### src/rtl/dcp_tx_fmt.sv
// dcp_tx_fmt: UART (8N1, LSB first) transmit back end for the debug command
// processors. Sends either one raw byte or a 32-bit word rendered as eight
// uppercase ASCII hex digits, MSB nibble first, then pulses ack_tx.
module dcp_tx_fmt #(
    parameter int unsigned DIV = 868
) (
    input  logic        clk,
    input  logic        rstn,
    input  logic        req_tx,
    input  logic        type_tx,
    input  logic [31:0] din_tx,
    output logic        ack_tx,
    output logic        busy,
    output logic        txd
);

    localparam int unsigned TMR_W  = (DIV > 1) ? $clog2(DIV) : 1;
    localparam int unsigned DATA_W = 32;
    localparam int unsigned CHAR_W = 8;
    localparam int unsigned NIB_W  = 4;
    localparam int unsigned IDX_W  = 3;

    typedef enum logic [2:0] {
        S_IDLE  = 3'd0,
        S_START = 3'd1,
        S_BITS  = 3'd2,
        S_STOP  = 3'd3,
        S_ACK   = 3'd4
    } state_t;

    state_t              state_q;
    logic [TMR_W-1:0]    tmr_q;
    logic [2:0]          bit_q;
    logic [IDX_W-1:0]    idx_q;
    logic [CHAR_W-1:0]   sh_q;
    logic                type_q;
    logic [DATA_W-1:0]   data_q;

    logic                tick;
    logic [NIB_W-1:0]    nib;
    logic [CHAR_W-1:0]   char_sel;

    // End of one bit period
    assign tick = (tmr_q == TMR_W'(DIV - 1));

    // Character for the current index: raw low byte, or the selected nibble as ASCII hex
    always_comb begin
        nib      = NIB_W'(data_q >> (5'd28 - {idx_q, 2'b00}));
        char_sel = data_q[CHAR_W-1:0];
        if (type_q) begin
            if (nib < NIB_W'(10)) begin
                char_sel = 8'h30 + {4'h0, nib};
            end else begin
                char_sel = 8'h37 + {4'h0, nib};
            end
        end
    end

    // Frame sequencer with registered line, busy and ack outputs
    always_ff @(posedge clk or negedge rstn) begin
        if (!rstn) begin
            state_q <= S_IDLE;
            tmr_q   <= '0;
            bit_q   <= '0;
            idx_q   <= '0;
            sh_q    <= '0;
            type_q  <= 1'b0;
            data_q  <= '0;
            txd     <= 1'b1;
            ack_tx  <= 1'b0;
            busy    <= 1'b0;
        end else begin
            ack_tx <= 1'b0;
            case (state_q)
                S_IDLE: begin
                    txd  <= 1'b1;
                    busy <= 1'b0;
                    if (req_tx) begin
                        type_q  <= type_tx;
                        data_q  <= din_tx;
                        idx_q   <= '0;
                        tmr_q   <= '0;
                        txd     <= 1'b0;
                        busy    <= 1'b1;
                        state_q <= S_START;
                    end
                end

                S_START: begin
                    if (tick) begin
                        tmr_q   <= '0;
                        bit_q   <= '0;
                        txd     <= char_sel[0];
                        sh_q    <= {1'b0, char_sel[CHAR_W-1:1]};
                        state_q <= S_BITS;
                    end else begin
                        tmr_q <= tmr_q + TMR_W'(1);
                    end
                end

                S_BITS: begin
                    if (tick) begin
                        tmr_q <= '0;
                        if (bit_q == 3'd7) begin
                            txd     <= 1'b1;
                            state_q <= S_STOP;
                        end else begin
                            bit_q <= bit_q + 3'd1;
                            txd   <= sh_q[0];
                            sh_q  <= {1'b0, sh_q[CHAR_W-1:1]};
                        end
                    end else begin
                        tmr_q <= tmr_q + TMR_W'(1);
                    end
                end

                S_STOP: begin
                    if (tick) begin
                        tmr_q <= '0;
                        if (type_q && (idx_q != IDX_W'(7))) begin
                            idx_q   <= idx_q + IDX_W'(1);
                            txd     <= 1'b0;
                            state_q <= S_START;
                        end else begin
                            ack_tx  <= 1'b1;
                            state_q <= S_ACK;
                        end
                    end else begin
                        tmr_q <= tmr_q + TMR_W'(1);
                    end
                end

                S_ACK: begin
                    busy    <= 1'b0;
                    state_q <= S_IDLE;
                end

                default: begin
                    txd     <= 1'b1;
                    busy    <= 1'b0;
                    state_q <= S_IDLE;
                end
            endcase
        end
    end

endmodule

### config.mk
export PLATFORM = ihp-sg13g2
export DESIGN_NAME = dcp_tx_fmt
export DESIGN_NICKNAME = d
export VERILOG_FILES = /design/src/rtl/dcp_tx_fmt.sv
export SDC_FILE = /design/constraint.sdc
export NUM_CORES = 1
export LEC_CHECK = 0
export BUFFER_PORTS_ARGS = -buffer_cell sg13g2_buf_2
export CAP_MARGIN = 10
export CORE_ASPECT_RATIO = 2
export CORE_MARGIN = 22
export CORE_UTILIZATION = 53
export CTS_CLUSTER_SIZE = 4
export DETAILED_ROUTE_END_ITERATION = 8
export PLACE_DENSITY_LB_ADDON = 0.15
export REMOVE_ABC_BUFFERS = 1
export SLEW_MARGIN = 15
export SYNTH_ARGS = -nofsm -noshare
export SYNTH_HDL_FRONTEND = slang
export SYNTH_SLANG_ARGS = --single-unit
### constraint.sdc
create_clock -name clk -period 1.4 [get_ports clk]
set_clock_uncertainty 0.15 [all_clocks]
set_input_delay 0.14 -clock clk [delete_from_list [all_inputs] [get_ports clk]]
set_output_delay 0.14 -clock clk [all_outputs]
set_load 0.01 [all_outputs]
==> key figures <==
Cells and area
  – Area delta synth->final: 36.7%
  – Ant diodes: 0
  – Fin nets: between 400 and 500
  – Fill cells: 451
  – Fraction of layout cells with a size suffix above 1: 19.3%
  – Finished Core Util: ~74%
  – Finished Layout Cells: between 400 and 500

Placement
  – RePlAce Congestion: 0.496
  – DP HPWL: roughly 9.5 mm
  – Dpl ws: -0.0363 ns
  – I/O Buffers: 38
  – Placed Cells incl. Taps: between 300 and 400

Worst setup path
  – Worst-path cell chain: buf_8 > mux4_1 > mux2_1 > o21ai_1 > xor2_1 > a21oi_1 > o21ai_1
  – Crit Path Category: flip-flop to flip-flop
  – Worst Setup End Kind: flip-flop
  – Crit path launch: idx_q[2]
  – Reg2reg setup slack: roughly 0.019 ns
  – WP data arrival: between 1 and 1.5 ns
  – End of the worst register-to-register path: txd
  – Slowest CP cell: mux4_1
  – CP max FO: 8
  – Worst r2r src: idx_q[2]
  – Crit path to: txd
  – R2R cell count: 7
  – CP delay by family, top: multiplexers
  – CP Depth: 7
  – Startpoint types: flip-flop
  – CP bufs+invs: 1
  – Data required, critical path: 1.42 ns
  – CP most frequent cell: o21ai_1
  – Critical Path Max Stage Delay: between 0.2 and 0.25 ns

Die
  – Die Y: approximately 190 microns
  – Full die area: approximately 0.023 sq mm
  – Area of the core: between 0.01 and 0.015 sq mm
  – Taps Inserted: 0
  – Top Ports: 39
  – Initial core utilization: a little over half
  – Die Span X: 119 microns
  – Site row count: 39

Outcome
  – Violated checks: max-fanout violations
  – Outcome: finished with violations

Clock tree
  – CTS Buffer Depth: 2
  – Worst-skew pair later-pin latency: 0.30 ns
  – Num Clock Sinks: 62
  – Clock Root Buffer: buf_8
  – CTS tree: done
  – Reg clk slew, reported paths: 0.03 ns
  – Cts bufs inserted: 17
  – H-tree levels: 4

Timing
  – Max-Slew Margin vs Limit: about nine tenths
  – Fmax: 724 MHz
  – Final period util: between 90% and 100%
  – Setup tns final: 0 ns
  – Max-fanout violation count: 1
  – Finish-stage setup viols: 0
  – Final WS setup: 0.0186 ns
  – Period minus WS final: 1.38 ns
  – Unrepaired setup endpoints after global routing: yes
  – Worst Max-Slew Pin Slew: around 0.22 ns
  – Max Slew Vio Count: 0
  – Final hold violations: 0

Global route
  – First-pass GRT wire length: ~19 mm
  – Grt total ovfl: 0
  – Initial antenna violation count: 0
  – Total GRT Usage: under 10%
  – Vias in the first global route: around 2700
  – Pin count of the biggest net entering global routing: 17

Yosys
  – Seq/Total Area, Yosys: 51.0%
  – Top FF cell, synth: dfrbpq_1
  – Cell area after synthesis: 0.00596 sq mm
  – Syn Inst Count: 313
  – Average size of a mapped cell: between 15 and 20 sq um
  – Post-synth cell types: 32
  – #FFs+latches synth: 62
  – Synthesis Warnings: 1

Route
  – Iter 0 DRT Violations: between 150 and 200
  – WL final: around 12 mm
  – Residual DRC: 0
  – Metal3 WL: between 3 and 4 mm
  – Metal2 wire length: just under 8 mm
  – DR pass1 iterations: 4
  – Via/cell ratio: slightly above 6
  – Via count: around 2800
  – Top sig layer: Metal4
  – WL per Instance: roughly 27 microns
  – DRT antenna net count: 0
  – Metal4 wire len: ~760 microns

Hold path
  – Worst Hold Launch: bit_q[2]
  – Hold Path Class: flip-flop to flip-flop
  – Hold depth: 2

Pwr
  – Maximum vdd ir drop: 0.00623 V
  – LEAKAGE: 257 nW
  – Total design power: a little under 5 mW
  – PwrDens: 603 mW/mm^2

Run
  – Max-cap violations: 0
==> tightest hold or removal path: stages, from the launching register on <==
cell	delay, ns
dfrbpq_1	0.18
a21oi_1	0.05
a21oi_1	0.03
==> power breakdown <==
part	internal [mW]	switching [mW]
combinational	0.105	0.0640
clock	1.71	0.634
sequential	2.38	0.00963
==> metal layers <==
layer / up-vias / global-route usage [%]
Metal2: 1261 / 25.2
Metal3: 105 / 8.99
Metal5: - / 0
Metal4: 0 / 0.505
Metal1: 1458 / -
==> area by class of cell <==
| type | count | area [sq um] | share of cell area (%) |
|---|---|---|---|
| Sequential cell | 62 | 3040 | 37.3 |
| Clock inverter | 2 | 10.9 | 0.134 |
| Inverter | 14 | 78.0 | 0.958 |
| Clock buffer | 17 | 749 | 9.20 |
| Timing Repair Buffer | 139 | 1570 | 19.3 |
| Multi-Input combinational cell | 221 | 2690 | 33.1 |
==> registers in the layout, indices dropped and copies added, names as in the netlist <==
| register | flops |
|---|---|
| busy | 1 |
| state_q | 3 |
| tmr_q | 10 |
| type_q | 1 |
| bit_q | 3 |
| ack_tx | 1 |
| txd | 1 |
| idx_q | 3 |
| data_q | 32 |
| sh_q | 7 |
==> cells by family (layout without fill, tap and decap cells) <==
kind of cell / count (synthesis) / count (layout) / share of synthesized area, %
buf+inv: 30 / 172 / 4.11
mux: 49 / 49 / 17.9
simple gates: 110 / 110 / 16.6
flops: 62 / 62 / 51.0
xor+xnor: 6 / 6 / 1.46
compound gates: 56 / 56 / 8.92
==> through the flow <==
step | area (sq um) | hold slack [ns]
floorplan | 5790 | 0.0856
global placement | 6720 | 0.122
detailed placement | 6720 | 0.125
CTS | 8080 | 0.134
global route | 8140 | 0.164
finish | 8140 | 0.135
==> repair_timing <==
item,CTS,global route
pin swaps,1,5
endpoints found under the hold margin,37,0
resized for setup,2,9
endpoints found under the setup margin,2,13
gates cloned,0,0
setup buffers,1,3
hold buffers,35,0
==> cell usage in the layout (no fill, tap or decap), types with 10 or more instances in the layout <==
cell type      instances
o21ai_1               29
a21oi_1               15
nor2b_1               10
buf_2                 45
buf_8                 10
nand2_1               17
nand3_1               10
mux2_1                40
buf_1                 48
buf_16                16
dlygate4sd3_1         35
dfrbpq_1              60
inv_1                 15
nor2_1                29
==> synthesized netlist by cell type, drive strengths merged, types with 3 or more instances <==
master	n	area, sq um
inv	14	78.0
and2	7	63.5
nor4	4	54.4
xnor2	3	43.5
nand3	10	90.7
dfrbpq	62	3040
nor2	29	210
mux2	40	726
mux4	9	343
nor2b	11	99.8
and3	3	38.1
or2	3	27.2
a21oi	16	145
or3	3	39.9
buf	16	167
o21ai	29	263
nand2	22	174
nand2b	5	45.4
a22oi	9	97.6
nor3	9	96.2
xor2	3	43.5
==> worst min path at each step <==
stage	to	slack, ns
2_1_floorplan	ack_tx	0.09
3_3_place_gp	bit_q[2]	0.12
3_5_place_dp	bit_q[2]	0.13
4_1_cts	bit_q[2]	0.13
5_1_grt	bit_q[2]	0.16
6_report	bit_q[2]	0.14
Power figures use the tool's default switching activity.
